--- config.mk ---
export PLATFORM = ihp-sg13g2
export DESIGN_NAME = pc_sequencer_flat
export DESIGN_NICKNAME = d
export VERILOG_FILES = /design/src/rtl/pc_seq_pkg.sv /design/src/rtl/pc_sequencer_if.sv /design/src/rtl/pc_next_calc.sv /design/src/rtl/pc_sequencer.sv /design/src/flat_wrapper.sv
export SDC_FILE = /design/constraint.sdc
export NUM_CORES = 1
export LEC_CHECK = 0
export BUFFER_PORTS_ARGS = -buffer_cell sg13g2_buf_2
export CAP_MARGIN = 20
export CORE_MARGIN = 20
export CORE_UTILIZATION = 51
export CTS_CLUSTER_DIAMETER = 200
export CTS_CLUSTER_SIZE = 5
export DETAILED_ROUTE_END_ITERATION = 6
export HOLD_SLACK_MARGIN = 0.12
export PLACE_DENSITY = 0.9
export SLEW_MARGIN = 20
export SYNTH_ARGS = -nofsm -noshare
export SYNTH_HDL_FRONTEND = slang
export SYNTH_SLANG_ARGS = --single-unit
--- constraint.sdc ---
create_clock -name clk -period 2.8 [get_ports clk]
set_clock_uncertainty 0.2 [all_clocks]
set_input_delay 0.42 -clock clk [delete_from_list [all_inputs] [get_ports clk]]
set_output_delay 0.42 -clock clk [all_outputs]
set_load 0.02 [all_outputs]
--- src/rtl/pc_seq_pkg.sv ---
// pc_seq_pkg: shared definitions for the instruction-fetch / PC sequencer.
//   - sequencer state encoding
//   - opcode constants recognised by the sequencer itself
//   - instruction field positions and an opcode extraction helper
package pc_seq_pkg;

  typedef enum logic [2:0] {
    ST_IDLE  = 3'd0,
    ST_FETCH = 3'd1,
    ST_ISSUE = 3'd2,
    ST_EXEC  = 3'd3,
    ST_HALT  = 3'd4
  } pc_seq_state_e;

  localparam logic [5:0] OP_BEQ  = 6'b001001;
  localparam logic [5:0] OP_JUMP = 6'b010111;
  localparam logic [5:0] OP_NOP  = 6'b011000;
  localparam logic [5:0] OP_STOP = 6'b011001;

  localparam int OPCODE_HI = 31;
  localparam int OPCODE_LO = 26;
  localparam int OFFSET_HI = 15;
  localparam int OFFSET_LO = 0;

  function automatic logic [5:0] get_opcode(input logic [31:0] word);
    return word[OPCODE_HI:OPCODE_LO];
  endfunction

endpackage

--- src/rtl/pc_sequencer_if.sv ---
// pc_sequencer_if: instruction-memory fetch channel.
//   imem_req   : fetch request, held until imem_valid
//   imem_addr  : fetch address (PC_W bits), stable while imem_req is high
//   imem_valid : read data valid
//   imem_rdata : 32-bit instruction word
// master = sequencer side, slave = instruction memory side.
interface pc_sequencer_if #(
  parameter int PC_W = 10
) ();

  logic            imem_req;
  logic [PC_W-1:0] imem_addr;
  logic            imem_valid;
  logic [31:0]     imem_rdata;

  modport master (
    output imem_req,
    output imem_addr,
    input  imem_valid,
    input  imem_rdata
  );

  modport slave (
    input  imem_req,
    input  imem_addr,
    output imem_valid,
    output imem_rdata
  );

endinterface

--- src/rtl/pc_next_calc.sv ---
// pc_next_calc: combinational next-PC selection for the sequencer.
// Ports:
//   pc        in  current PC
//   instr     in  instruction being executed
//   cu_Jump, cu_Branch, cu_hlt in  decoded control from the control unit
//   alu_zero  in  ALU zero flag (BEQ compare)
//   pc_next   out PC to load after this instruction
//   halt_req  out this instruction stops the core
// All arithmetic wraps modulo 2^PC_W.
module pc_next_calc
  import pc_seq_pkg::*;
#(
  parameter int PC_W = 10
) (
  input  logic [PC_W-1:0] pc,
  input  logic [31:0]     instr,
  input  logic            cu_Jump,
  input  logic            cu_Branch,
  input  logic            cu_hlt,
  input  logic            alu_zero,
  output logic [PC_W-1:0] pc_next,
  output logic            halt_req
);

  logic [5:0]        op;
  logic signed [15:0] offset;
  logic [PC_W-1:0]   pc_inc;
  logic [PC_W-1:0]   pc_br;
  logic              unused_instr;

  assign op     = get_opcode(instr);
  assign offset = $signed(instr[OFFSET_HI:OFFSET_LO]);
  assign pc_inc = pc + PC_W'(1);
  // Sign-extend through 32 bits first so PC_W > 16 still gets a proper
  // extension, then truncate: the wrap falls out of the PC_W-bit add.
  assign pc_br  = pc + PC_W'(1) + PC_W'(32'(offset));

  // Only the opcode, offset and low PC_W bits are consumed.
  assign unused_instr = ^instr;

  // NOP is decoded before any cu_* input because the control unit leaves
  // them undefined for that opcode.
  always_comb begin
    halt_req = 1'b0;
    pc_next  = pc_inc;
    if (op == OP_STOP) begin
      halt_req = 1'b1;
      pc_next  = pc;
    end else if (op == OP_NOP) begin
      pc_next  = pc_inc;
    end else if (cu_hlt) begin
      halt_req = 1'b1;
      pc_next  = pc;
    end else if (cu_Jump) begin
      pc_next  = instr[PC_W-1:0];
    end else if (cu_Branch && alu_zero) begin
      pc_next  = pc_br;
    end
  end

endmodule

--- src/rtl/pc_sequencer.sv ---
// pc_sequencer: instruction fetch and program-counter sequencer.
// Fetches a word at pc, issues it to the control unit (opcode/instr_valid),
// waits for exec_done, then resolves halt / jump / branch / sequential.
// Ports:
//   clk, rst_n          clock, asynchronous active-low reset
//   imem                pc_sequencer_if.master fetch channel
//   instr, opcode       latched instruction and its opcode field
//   instr_valid         one-cycle pulse per issued instruction
//   exec_done           execute finished; control inputs sampled with it
//   cu_Jump, cu_Branch, cu_hlt, alu_zero  control-unit / ALU decisions
//   pc                  current PC
//   halted              core stopped (only rst_n leaves this)
//   retired_cnt         retired-instruction count
// Build option: define PC_SEQ_RETIRE_CNT_EN to build the retired-instruction
// counter; otherwise retired_cnt is tied to zero.
module pc_sequencer
  import pc_seq_pkg::*;
#(
  parameter int              PC_W     = 10,
  parameter logic [PC_W-1:0] RESET_PC = '0
) (
  input  logic            clk,
  input  logic            rst_n,
  pc_sequencer_if.master  imem,
  output logic [31:0]     instr,
  output logic [5:0]      opcode,
  output logic            instr_valid,
  input  logic            exec_done,
  input  logic            cu_Jump,
  input  logic            cu_Branch,
  input  logic            cu_hlt,
  input  logic            alu_zero,
  output logic [PC_W-1:0] pc,
  output logic            halted,
  output logic [31:0]     retired_cnt
);

  pc_seq_state_e   state;
  pc_seq_state_e   state_nxt;
  logic [PC_W-1:0] pc_calc;
  logic            halt_req;
  logic            exec_acc;

  assign exec_acc = (state == ST_EXEC) && exec_done;

  pc_next_calc #(
    .PC_W (PC_W)
  ) u_pc_next_calc (
    .pc        (pc),
    .instr     (instr),
    .cu_Jump   (cu_Jump),
    .cu_Branch (cu_Branch),
    .cu_hlt    (cu_hlt),
    .alu_zero  (alu_zero),
    .pc_next   (pc_calc),
    .halt_req  (halt_req)
  );

  always_comb begin
    state_nxt = state;
    case (state)
      ST_IDLE:  state_nxt = ST_FETCH;
      ST_FETCH: if (imem.imem_valid) state_nxt = ST_ISSUE;
      ST_ISSUE: state_nxt = ST_EXEC;
      ST_EXEC:  if (exec_done) state_nxt = halt_req ? ST_HALT : ST_FETCH;
      ST_HALT:  state_nxt = ST_HALT;
      default:  state_nxt = ST_IDLE;
    endcase
  end

  // Status outputs are registered from the next state so they line up
  // with the state they describe rather than lagging it by a cycle.
  always_ff @(posedge clk or negedge rst_n) begin
    if (!rst_n) begin
      state         <= ST_IDLE;
      pc            <= RESET_PC;
      instr         <= '0;
      opcode        <= '0;
      imem.imem_req <= 1'b0;
      instr_valid   <= 1'b0;
      halted        <= 1'b0;
    end else begin
      state         <= state_nxt;
      imem.imem_req <= (state_nxt == ST_FETCH);
      instr_valid   <= (state_nxt == ST_ISSUE);
      halted        <= (state_nxt == ST_HALT);
      if ((state == ST_FETCH) && imem.imem_valid) begin
        instr  <= imem.imem_rdata;
        opcode <= get_opcode(imem.imem_rdata);
      end
      if (exec_acc && !halt_req) begin
        pc <= pc_calc;
      end
    end
  end

  assign imem.imem_addr = pc;

`ifdef PC_SEQ_RETIRE_CNT_EN
  // Counts the halting instruction too; wraps naturally at 2^32.
  always_ff @(posedge clk or negedge rst_n) begin
    if (!rst_n) begin
      retired_cnt <= '0;
    end else if (exec_acc) begin
      retired_cnt <= retired_cnt + 32'd1;
    end
  end
`else
  assign retired_cnt = '0;
`endif

endmodule

--- src/flat_wrapper.sv ---
// flat-port wrapper written by rule: the top's interface ports become plain ports
module pc_sequencer_flat import pc_seq_pkg::*;
#(
  parameter int              PC_W     = 10,
  parameter logic [PC_W-1:0] RESET_PC = '0
)
  (clk, rst_n, instr, opcode, instr_valid, exec_done, cu_Jump, cu_Branch, cu_hlt, alu_zero, pc, halted, retired_cnt, imem_imem_req, imem_imem_addr, imem_imem_valid, imem_imem_rdata);
  pc_sequencer_if #(.PC_W(PC_W)) imem_i ();
  input  logic clk;
  input  logic rst_n;
  output logic [31:0] instr;
  output logic [5:0] opcode;
  output logic instr_valid;
  input  logic exec_done;
  input  logic cu_Jump;
  input  logic cu_Branch;
  input  logic cu_hlt;
  input  logic alu_zero;
  output logic [PC_W-1:0] pc;
  output logic halted;
  output logic [31:0] retired_cnt;
  output wire logic [$bits(imem_i.imem_req)-1:0] imem_imem_req;
  output wire logic [$bits(imem_i.imem_addr)-1:0] imem_imem_addr;
  input wire logic [$bits(imem_i.imem_valid)-1:0] imem_imem_valid;
  input wire logic [$bits(imem_i.imem_rdata)-1:0] imem_imem_rdata;
  assign imem_imem_req = imem_i.imem_req;
  assign imem_imem_addr = imem_i.imem_addr;
  assign imem_i.imem_valid = imem_imem_valid;
  assign imem_i.imem_rdata = imem_imem_rdata;
  pc_sequencer #(.PC_W(PC_W), .RESET_PC(RESET_PC)) u_core (.clk(clk), .rst_n(rst_n), .imem(imem_i), .instr(instr), .opcode(opcode), .instr_valid(instr_valid), .exec_done(exec_done), .cu_Jump(cu_Jump), .cu_Branch(cu_Branch), .cu_hlt(cu_hlt), .alu_zero(alu_zero), .pc(pc), .halted(halted), .retired_cnt(retired_cnt));
endmodule
==> results of run 1 <==
[kinds of logic (layout without fill, tap and decap cells)]
family / Yosys count / in the layout / synth area share, %
AOI/OAI and AO/OA: 76 / 76 / 13.7
xor gates and xnor gates: 11 / 11 / 2.93
buffers and inverters: 75 / 151 / 10.0
DFF: 47 / 47 / 42.2
muxes: 40 / 40 / 13.7
other: 1 / 32 / 0.133
and+or+nand+nor: 106 / 106 / 17.4
[per-stage QoR]
step / setup slack [ns] / hold slack [ns]
2_1_floorplan: 0.465 / 0.106
3_3_place_gp: 0.418 / 0.105
3_5_place_dp: 0.285 / 0.111
4_1_cts: 0.276 / 0.122
5_1_grt: 0.0811 / 0.121
6_report: 0.269 / 0.119
[registers in the layout, summed over array words and instances (netlist names)]
| register | cells |
|---|---|
| u_core.instr_valid | 1 |
| u_core.instr | 26 |
| u_core.halted | 1 |
| u_core.imem.imem_addr | 10 |
| u_core.state | 2 |
| u_core.imem.imem_req | 1 |
| u_core.opcode | 6 |
[worst register-to-register path, stage by stage, from the launching register on]
cell      delay, ns
dfrbpq_1       0.21
buf_1          0.17
nor2_1         0.09
nor4_2         0.24
a221oi_1       0.18
a221oi_1       0.22
or2_2          0.16
a22oi_1        0.10
nor4_2         0.30
mux2_1         0.18
nand4_1        0.13
mux2_1         0.15
a21o_1         0.12
[area by class of cell]
type | count | area, sq um
clock buffer | 9 | 131
clock inverter | 1 | 5.44
fill | 499 | 3670
inverter | 13 | 70.8
multi-input combinational | 233 | 2600
sequential | 47 | 2300
tie | 32 | 232
timing repair buffer | 128 | 1130
[layer usage]
| metal | vias to the layer above | global-route usage [%] | part of all wire (%) |
|---|---|---|---|
| Metal5 | - | 0 | 0 |
| Metal4 | 0 | 0.138 | 4.4 |
| Metal3 | 90 | 13.1 | 44 |
| Metal2 | 1212 | 20.8 | 51 |
| Metal1 | 1418 | - | - |
[layout by cell type (no fill, tap or decap), types with 9 or more instances in the layout]
master / n
buf_2: 100
dfrbpq_1: 47
mux2_1: 39
o21ai_1: 32
tielo: 32
a21oi_1: 26
buf_1: 26
nor2_1: 25
nand2_1: 25
inv_1: 14
a22oi_1: 10
xnor2_1: 10
nor3_1: 9
nand3_1: 9
buf_4: 9
[where the power goes]
group,switching [mW],internal (mW)
Clock,0.144,0.119
Combinational,0.896,0.731
Sequential,0.212,1.35
Total,1.25,2.20
[synth_stat cells, types with 2 or more instances]
library cell and count:
and2_1 2, nor2_1 25, nand3_1 9, mux2_1 39, nor3_1 9, o21ai_1 32
nand4_1 4, nor2b_1 3, buf_1 59, a221oi_1 5, a21oi_1 26, dfrbpq_1 47
a21o_1 3, nand2_1 25, nand2b_1 6, or2_1 6, nand3b_1 6, nor4_2 2
and3_1 5, xnor2_1 10, a22oi_1 10, inv_1 13, nor4_1 2
[path summary, 6_finish.rpt]
check / from / end / slack [ns] / cells after the start
worst max-delay path: u_core.imem.imem_addr[2]$_DFFE_PN0P_ / u_core.imem.imem_addr[9]$_DFFE_PN0P_ / 0.27 / 12
worst min-delay path: u_core.instr[11]$_DFFE_PN0P_ / u_core.instr[11]$_DFFE_PN0P_ / 0.12 / 1
worst max register to register: u_core.imem.imem_addr[2]$_DFFE_PN0P_ / u_core.imem.imem_addr[9]$_DFFE_PN0P_ / 0.27 / 12
worst min register to register: u_core.instr[11]$_DFFE_PN0P_ / u_core.instr[11]$_DFFE_PN0P_ / 0.12 / 1
max in group asynchronous: rst_n / u_core.instr[0]$_DFFE_PN0P_ / 1.51 / 4
min in group asynchronous: rst_n / u_core.instr[22]$_DFFE_PN0P_ / 0.19 / 1
[what timing repair did]
item	CTS	global route
hold buffers	0	2
endpoints found under the hold margin	0	2
setup buffers	0	0
==> out/results.txt, run 1 <==
vias in the first global route: 2,693
die height: 143 um
post-route ant nets: 0
Slew headroom: 86.0%
post-route cell area: 6470 sq um
critical path class: register to register
post-route DRC violation count: 0
setup TNS: 0 ns
clock buffer depth: 2
crit path buf inv count: 1
I/O Buffers: 100
drt initial violations: 225
Final Hold Fails: 0
final wirelength: 12.4 mm
Routability Congestion: 0.605
Mean Syn Cell Area: 15.3 sq um
outcome: finished, final reports clean
Final Non-Filler Cells: 463
peak supply drop: 4200 uV
Worst EP arrival: 2.46 ns
Worst-Margin Slew: 0.351 ns
Congestion Overflow GR: 0
CTS root buf: buf_4
global-route usage over all layers: 8.30%
crit start category: register
CTS buffer count: 9
die area: 20,600 sq um
First-pass DRT Iterations: 4
initial core utilization: 53.8%
power per cell area: 533 nW/um^2
via count: 2,720
HPWL Detailed: 10.3 mm
# setup viols final: 0
global-route wire length before repair: 18.7 mm
Max Slew Vio Count: 0
post-synthesis instance total: 356
WP data required: 2.73 ns
Ports: 133
Max stage delay on crit path: 0.30 ns
Seq/Total Area, Yosys: 42.2%
MaxCap Viol Count: 0
Max Fclk: 395 MHz
Layout area overhead: 18.6%
Final nets: 504
RSZ-0062 raised after global routing: false
synth top area cells: dfrbpq_1 (42%), mux2_1 (13%), buf_1 (7.8%)
Leak: 271 nW
crit path cell chain: buf_1 > nor2_1 > nor4_2 > a221oi_1 > a221oi_1 > or2_2 > a22oi_1 > nor4_2 > mux2_1 > nand4_1 > mux2_1 > a21o_1
Yosys warnings: 1
Metal4 routed WL: 543 um
# rows: 26
#FFs+latches synth: 47
Cell Count Post-Placement: 451
wl on Metal2: 6.36 mm
post-CTS sizing: 0
worst skew pair latency: 0.24 ns
clock transition at the registers of the reported paths: 0.05 ns
Die W: 143 um
Synth Flop Type: dfrbpq_1
max-fanout violation count: 0
Worst Path Max Fanout: 7
routed wl Metal3: 5.49 mm
dpl cell area: 6300 sq um
# clock sinks: 47
Slowest cell on crit path: nor4_2
power consumption: 3.45 mW
core area: 10,100 sq um
largest area contributor in the netlist: dfrbpq_1
Vias/cell: 5.87
ant diodes: 0
top-area cell type share of the netlist area: 42.2%
mapped cell area: 5460 sq um
Routed WL per cell: 26.8 um
CP endpoint kind: register
H-tree levels: 3
synth unique cells: 31
hold crit path type: register to register
fin crit period: 2.53 ns
largest net degree at the start of global routing: 9
Tapcells: 0
initial antenna violation count: 0
CP top delay family: simple AND/OR/NAND/NOR gates
period utilisation layout: 90.4%
CTS tree: done
fraction of layout instances using a drive strength above 1: 24.4%
final core occ: 63.8%
Note: power is estimated with default switching activity, not from simulation.
==> inputs of run 2 (changes only) <==
HOLD_SLACK_MARGIN = 0.03   (was 0.12)
RECOVER_POWER = 100   (was default)
==> run 2 against run 1 <==
Against the previous run: first-iteration DRC count decreased by 0.89%; register-to-register slack is essentially flat; die area stayed put; count of clock-buffer cells in the layout is the same; sequential power is essentially flat; fmax decreased by 0.29%; hold slack got worse by 0.0012 ns; final cell count down 0.43%; clock power about the same; power decreased by 2.6%.
==> out/results.txt, run 2 (synthesis gave the netlist of run 1 again) <==
initial antenna violation count: 0 (unchanged)
initial core utilization: 53.8% (unchanged)
routed wl Metal3: 5.52 mm (was 5.49 mm)
die area: 20,600 sq um (unchanged)
HPWL Detailed: 10.3 mm (unchanged)
RSZ-0062 raised after global routing: false (unchanged)
CP endpoint kind: register (unchanged)
outcome: finished, final reports clean (unchanged)
Top reg by flops: u_core.instr (unchanged)
Metal4 routed WL: 517 um (was 543 um)
Worst EP arrival: 2.46 ns (about the same)
hold crit path type: register to register (unchanged)
Tapcells: 0 (unchanged)
CTS tree: done (unchanged)
Layout area overhead: 15.9% (was 18.6%)
Die W: 143 um (unchanged)
I/O Buffers: 100 (unchanged)
Max Fclk: 394 MHz (was 395 MHz)
Ports: 133 (unchanged)
MaxCap Viol Count: 0 (unchanged)
largest net degree at the start of global routing: 9 (unchanged)
Leak: 269 nW (was 271 nW)
CTS root buf: buf_4 (unchanged)
crit start category: register (unchanged)
Max Slew Vio Count: 0 (unchanged)
post-CTS sizing: 0 (unchanged)
drt initial violations: 223 (was 225)
fin crit period: 2.54 ns (was 2.53 ns)
Routed WL per cell: 26.7 um (was 26.8 um)
# setup viols final: 0 (unchanged)
CP top delay family: simple AND/OR/NAND/NOR gates (unchanged)
Slew headroom: 86.0% (about the same)
WP data required: 2.72 ns (was 2.73 ns)
crit path buf inv count: 1 (unchanged)
period utilisation layout: 90.7% (was 90.4%)
setup repair bufs after CTS: 0 (unchanged)
commonest non-fill, non-tap cell in the layout: buf_1 (was buf_2)
max reg flops: 26 (unchanged)
Final nets: 502 (was 504)
final wirelength: 12.3 mm (was 12.4 mm)
post-route DRC violation count: 0 (unchanged)
global-route wire length before repair: 18.7 mm (unchanged)
max-fanout violation count: 0 (unchanged)
power consumption: 3.36 mW (was 3.45 mW)
fraction of layout instances using a drive strength above 1: 10.8% (was 24.4%)
core area: 10,100 sq um (unchanged)
# rows: 26 (unchanged)
wl on Metal2: 6.29 mm (was 6.36 mm)
via count: 2,707 (was 2,720)
Routability Congestion: 0.605 (unchanged)
crit path cell chain: buf_1 > nor2_1 > nor4_2 > a221oi_1 > a221oi_1 > or2_2 > a22oi_1 > nor4_2 > mux2_1 > nand4_1 > mux2_1 > a21o_1 (unchanged)
critical path class: register to register (unchanged)
die height: 143 um (unchanged)
most frequent cells in the layout: buf_1 (89), dfrbpq_1 (47), mux2_1 (39), buf_2 (37) (was buf_2 (100), dfrbpq_1 (47), mux2_1 (39), o21ai_1 (32), tielo (32))
Max stage delay on crit path: 0.30 ns (about the same)
post-route ant nets: 0 (unchanged)
Final Hold Fails: 0 (unchanged)
Worst-Margin Slew: 0.351 ns (about the same)
clock transition at the registers of the reported paths: 0.05 ns (about the same)
clock buffer depth: 2 (unchanged)
peak supply drop: 4700 uV (was 4200 uV)
CTS buffer count: 9 (unchanged)
# clock sinks: 47 (unchanged)
setup TNS: 0 ns (unchanged)
Worst Path Max Fanout: 7 (unchanged)
vias in the first global route: 2,693 (unchanged)
First-pass DRT Iterations: 4 (unchanged)
Slowest cell on crit path: nor4_2 (unchanged)
Vias/cell: 5.87 (about the same)
H-tree levels: 3 (unchanged)
worst skew pair latency: 0.24 ns (about the same)
global-route usage over all layers: 8.30% (unchanged)
ant diodes: 0 (unchanged)
Congestion Overflow GR: 0 (unchanged)
power per cell area: 531 nW/um^2 (was 533 nW/um^2)
Post-CTS Hold Fix Bufs: 0 (unchanged)
## run 2: cell types whose count changed in the layout (fill, tap and decap cells not counted)
cell           previous run  this run
buf_1                    26        89
dlygate4sd3_1             2         0
buf_2                   100        37
## run 2: path summary, 6_finish.rpt
check	end	startpoint	slack [ns]	cells after the start
max in group asynchronous	u_core.instr[0]$_DFFE_PN0P_	rst_n	1.46	4
min reg2reg	u_core.instr[10]$_DFFE_PN0P_	u_core.instr[10]$_DFFE_PN0P_	0.12	1
min	u_core.instr[10]$_DFFE_PN0P_	u_core.instr[10]$_DFFE_PN0P_	0.12	1
max reg2reg	u_core.imem.imem_addr[9]$_DFFE_PN0P_	u_core.imem.imem_addr[2]$_DFFE_PN0P_	0.26	12
max	u_core.imem.imem_addr[9]$_DFFE_PN0P_	u_core.imem.imem_addr[2]$_DFFE_PN0P_	0.26	12
min in group asynchronous	u_core.instr[22]$_DFFE_PN0P_	rst_n	0.23	1
## run 2: cell type report
class	count	area (sq um)
Timing Repair Buffer	126	982
Clock buffer	9	131
Sequential cell	47	2300
Inverter	13	70.8
Clock inverter	1	5.44
Fill cell	541	3820
Tie cell	32	232
Multi-Input combinational cell	233	2600
## run 2: where the power goes
group	switching, mW	internal (mW)
logic	0.893	0.648
registers	0.207	1.35
clock network	0.144	0.119
total	1.24	2.12
## run 2: metrics by stage
| step | util [%] | area, sq um | worst slack [ns] | hold slack, ns | cells |
|---|---|---|---|---|---|
| after global placement | 62.1 | 6300 | 0.418 | 0.105 | 451 |
| after floorplan | - | 5680 | 0.465 | 0.106 | 387 |
| after global routing | 62.4 | 6330 | 0.0806 | 0.107 | 461 |
| final | 62.4 | 6330 | 0.262 | 0.118 | 461 |
| after CTS | 63.5 | 6440 | 0.276 | 0.122 | 461 |
| after detailed placement | 62.1 | 6300 | 0.285 | 0.111 | 451 |
## run 2: per-layer routing
layer | up-vias | track usage [%] | share of wire, %
Metal1 | 1409 | - | -
Metal2 | 1215 | 20.8 | 51
Metal3 | 83 | 13.1 | 45
Metal4 | 0 | 0.138 | 4.2
Metal5 | - | 0 | 0
## run 2: worst register-to-register path: cells and delay by family, from the launching register on
| kind | cells | stage delay, ns |
|---|---|---|
| and+or+nand+nor | 5 | 0.91 |
| AOI/OAI and AO/OA | 4 | 0.63 |
| DFF | 1 | 0.21 |
| muxes | 2 | 0.33 |
| buffers and inverters | 1 | 0.17 |
==> inputs of run 3 (changes only) <==
BUFFER_PORTS_ARGS = default   (was -buffer_cell sg13g2_buf_2)
CORE_UTILIZATION = 52   (was 51)
DONT_BUFFER_PORTS = 1   (was default)
PLACE_DENSITY = 0.76   (was 0.9)
==> run 3 against run 2 <==
Against the previous run: sequential share of layout area up 5.4 points; critical endpoint unchanged; first-iteration DRC count down 25%; wire length down 8.6%; sequential cell count unchanged; via count down 11%; die area down 1.4%; clock power about the same; register-to-register slack worse by 0.02 ns; fmax down 0.62%; setup slack worse by 0.016 ns.
==> out/results.txt, run 3 (synthesis gave the netlist of run 1 again) <==
outcome: finished, final reports clean (unchanged)
Post-CTS Hold Fix Bufs: 0 (unchanged)
initial core utilization: 54.3% (was 53.8%)
Worst Path Max Fanout: 7 (unchanged)
setup repair bufs after CTS: 0 (unchanged)
global-route usage over all layers: 7.49% (was 8.30%)
CP top delay family: simple AND/OR/NAND/NOR gates (unchanged)
vias in the first global route: 2,326 (was 2,693)
largest net degree at the start of global routing: 48 (was 9)
Ports: 133 (unchanged)
worst hold stages: 2 (was 1)
hold crit path type: primary input to register (was register to register)
WP data required: 2.71 ns (was 2.72 ns)
Tapcells: 0 (unchanged)
Top reg by flops: u_core.instr (unchanged)
post-route ant nets: 0 (unchanged)
peak supply drop: 4460 uV (was 4700 uV)
CTS root buf: buf_4 (unchanged)
most frequent cells in the layout: dfrbpq_1 (47), mux2_1 (39), o21ai_1 (32), tielo (32), a21oi_1 (26) (was buf_1 (89), dfrbpq_1 (47), mux2_1 (39), buf_2 (37))
setup TNS: 0 ns (unchanged)
WHS Endpoint: u_core.instr[3]$_DFFE_PN0P_ (was u_core.instr[10]$_DFFE_PN0P_)
die height: 142 um (was 143 um)
r2r endpoint: u_core.imem.imem_addr[9]$_DFFE_PN0P_ (unchanged)
First-pass DRT Iterations: 4 (unchanged)
power consumption: 3.16 mW (was 3.36 mW)
Slew headroom: 85.4% (was 86.0%)
MaxCap Viol Count: 0 (unchanged)
Routed WL per cell: 31.5 um (was 26.7 um)
final core occ: 54.8% (was 62.4%)
Final Hold Fails: 0 (unchanged)
post-CTS sizing: 0 (unchanged)
CP endpoint kind: register (unchanged)
Die W: 142 um (was 143 um)
R2R setup slack: 0.25 ns (was 0.26 ns)
ant diodes: 0 (unchanged)
Vias/cell: 6.76 (was 5.87)
worst skew pair latency: 0.22 ns (was 0.24 ns)
Slowest cell on crit path: nor4_2 (unchanged)
clock buffer depth: 2 (unchanged)
# clock sinks: 47 (unchanged)
fin crit period: 2.55 ns (was 2.54 ns)
fraction of layout instances using a drive strength above 1: 3.64% (was 10.8%)
crit path cell chain: buf_1 > nor2_1 > nor4_2 > a221oi_1 > a221oi_1 > or2_2 > a22oi_1 > nor4_2 > mux2_1 > nand4_1 > mux2_1 > a21o_1 (unchanged)
final wirelength: 11.3 mm (was 12.3 mm)
H-tree levels: 3 (unchanged)
global-route wire length before repair: 16.7 mm (was 18.7 mm)
commonest non-fill, non-tap cell in the layout: dfrbpq_1 (was buf_1)
CTS tree: done (unchanged)
core area: 10,000 sq um (was 10,100 sq um)
Routability Congestion: 0.552 (was 0.605)
# rows: 26 (unchanged)
max reg flops: 26 (unchanged)
Congestion Overflow GR: 0 (unchanged)
critical path class: register to register (unchanged)
Final nets: 398 (was 502)
crit start category: register (unchanged)
power per cell area: 574 nW/um^2 (was 531 nW/um^2)
I/O Buffers: 0 (was 100)
Max stage delay on crit path: 0.29 ns (was 0.30 ns)
post-route DRC violation count: 0 (unchanged)
clock transition at the registers of the reported paths: 0.05 ns (about the same)
drt initial violations: 167 (was 223)
Max Fclk: 392 MHz (was 394 MHz)
reg2reg start: u_core.imem.imem_addr[2]$_DFFE_PN0P_ (unchanged)
dpl cell area: 5370 sq um (was 6300 sq um)
RSZ-0062 raised after global routing: false (unchanged)
via count: 2,412 (was 2,707)
Worst-Margin Slew: 0.366 ns (was 0.351 ns)
cells on worst reg2reg path: 12 (unchanged)
# setup viols final: 0 (unchanged)
HPWL Detailed: 8.88 mm (was 10.3 mm)
Worst EP arrival: 2.47 ns (was 2.46 ns)
Hold Startpoint: imem_imem_rdata[3] (was u_core.instr[10]$_DFFE_PN0P_)
Max Slew Vio Count: 0 (unchanged)
max-fanout violation count: 0 (unchanged)
fill count: 552 (was 541)
Leak: 308 nW (was 269 nW)
crit path buf inv count: 1 (unchanged)
die area: 20,300 sq um (was 20,600 sq um)
initial antenna violation count: 0 (unchanged)
post-route cell area: 5500 sq um (was 6330 sq um)
period utilisation layout: 91.2% (was 90.7%)
Layout area overhead: 0.831% (was 15.9%)
CTS buffer count: 9 (unchanged)
-- run 3: cell count changes in the layout (fill, tap and decap cells not counted), sizes merged --
| cell | previous run | this run |
|---|---|---|
| buf | 135 | 31 |
-- run 3: cell type report --
type / count / area [sq um] / area share [%]
timing repair buffer: 22 / 160 / 2.90
sequential: 47 / 2300 / 41.8
clock inverter: 1 / 5.44 / 0.0989
tie: 32 / 232 / 4.22
clock buffer: 9 / 131 / 2.37
multi-input combinational: 233 / 2600 / 47.3
inverter: 13 / 70.8 / 1.29
-- run 3: metrics by stage --
step,instances,hold slack [ns],worst slack (ns)
6_report,357,0.0906,0.246
5_1_grt,357,0.0766,0.0771
4_1_cts,357,0.0795,0.283
3_5_place_dp,347,0.139,0.298
3_3_place_gp,347,0.133,0.392
2_1_floorplan,387,0.106,0.465
-- run 3: layer usage --
layer   up-vias  GRT usage, %  routed length [um]
Metal4        3         0.350                 525
Metal1     1203             -                   -
Metal5        -             0                  16
Metal2     1108          19.1                5930
Metal3       98          11.5                4780
-- run 3: worst max-delay path by stage --
| stage | from | cells past startpoint | slack, ns | end |
|---|---|---|---|---|
| 2_1_floorplan | u_core.imem.imem_addr[2]$_DFFE_PN0P_ | 13 | 0.46 | u_core.imem.imem_addr[9]$_DFFE_PN0P_ |
| 3_3_place_gp | u_core.imem.imem_addr[1]$_DFFE_PN0P_ | 12 | 0.39 | u_core.imem.imem_addr[9]$_DFFE_PN0P_ |
| 3_5_place_dp | u_core.imem.imem_addr[1]$_DFFE_PN0P_ | 12 | 0.30 | u_core.imem.imem_addr[9]$_DFFE_PN0P_ |
| 4_1_cts | u_core.imem.imem_addr[1]$_DFFE_PN0P_ | 12 | 0.28 | u_core.imem.imem_addr[9]$_DFFE_PN0P_ |
| 5_1_grt | u_core.imem.imem_addr[1]$_DFFE_PN0P_ | 12 | 0.08 | u_core.imem.imem_addr[9]$_DFFE_PN0P_ |
| 6_report | u_core.imem.imem_addr[2]$_DFFE_PN0P_ | 12 | 0.25 | u_core.imem.imem_addr[9]$_DFFE_PN0P_ |
-- run 3: where the power goes --
part | switching (mW) | internal, mW
combinational | 0.566 | 0.517
clock | 0.142 | 0.119
sequential | 0.463 | 1.35
-- run 3: worst register-to-register path, stage delays in order, from the launching register on --
cell and delay (ns):
dfrbpq_1 0.20, buf_1 0.17, nor2_1 0.09, nor4_2 0.25, a221oi_1 0.18, a221oi_1 0.25
or2_2 0.17, a22oi_1 0.10, nor4_2 0.29, mux2_1 0.17, nand4_1 0.13, mux2_1 0.15
a21o_1 0.11
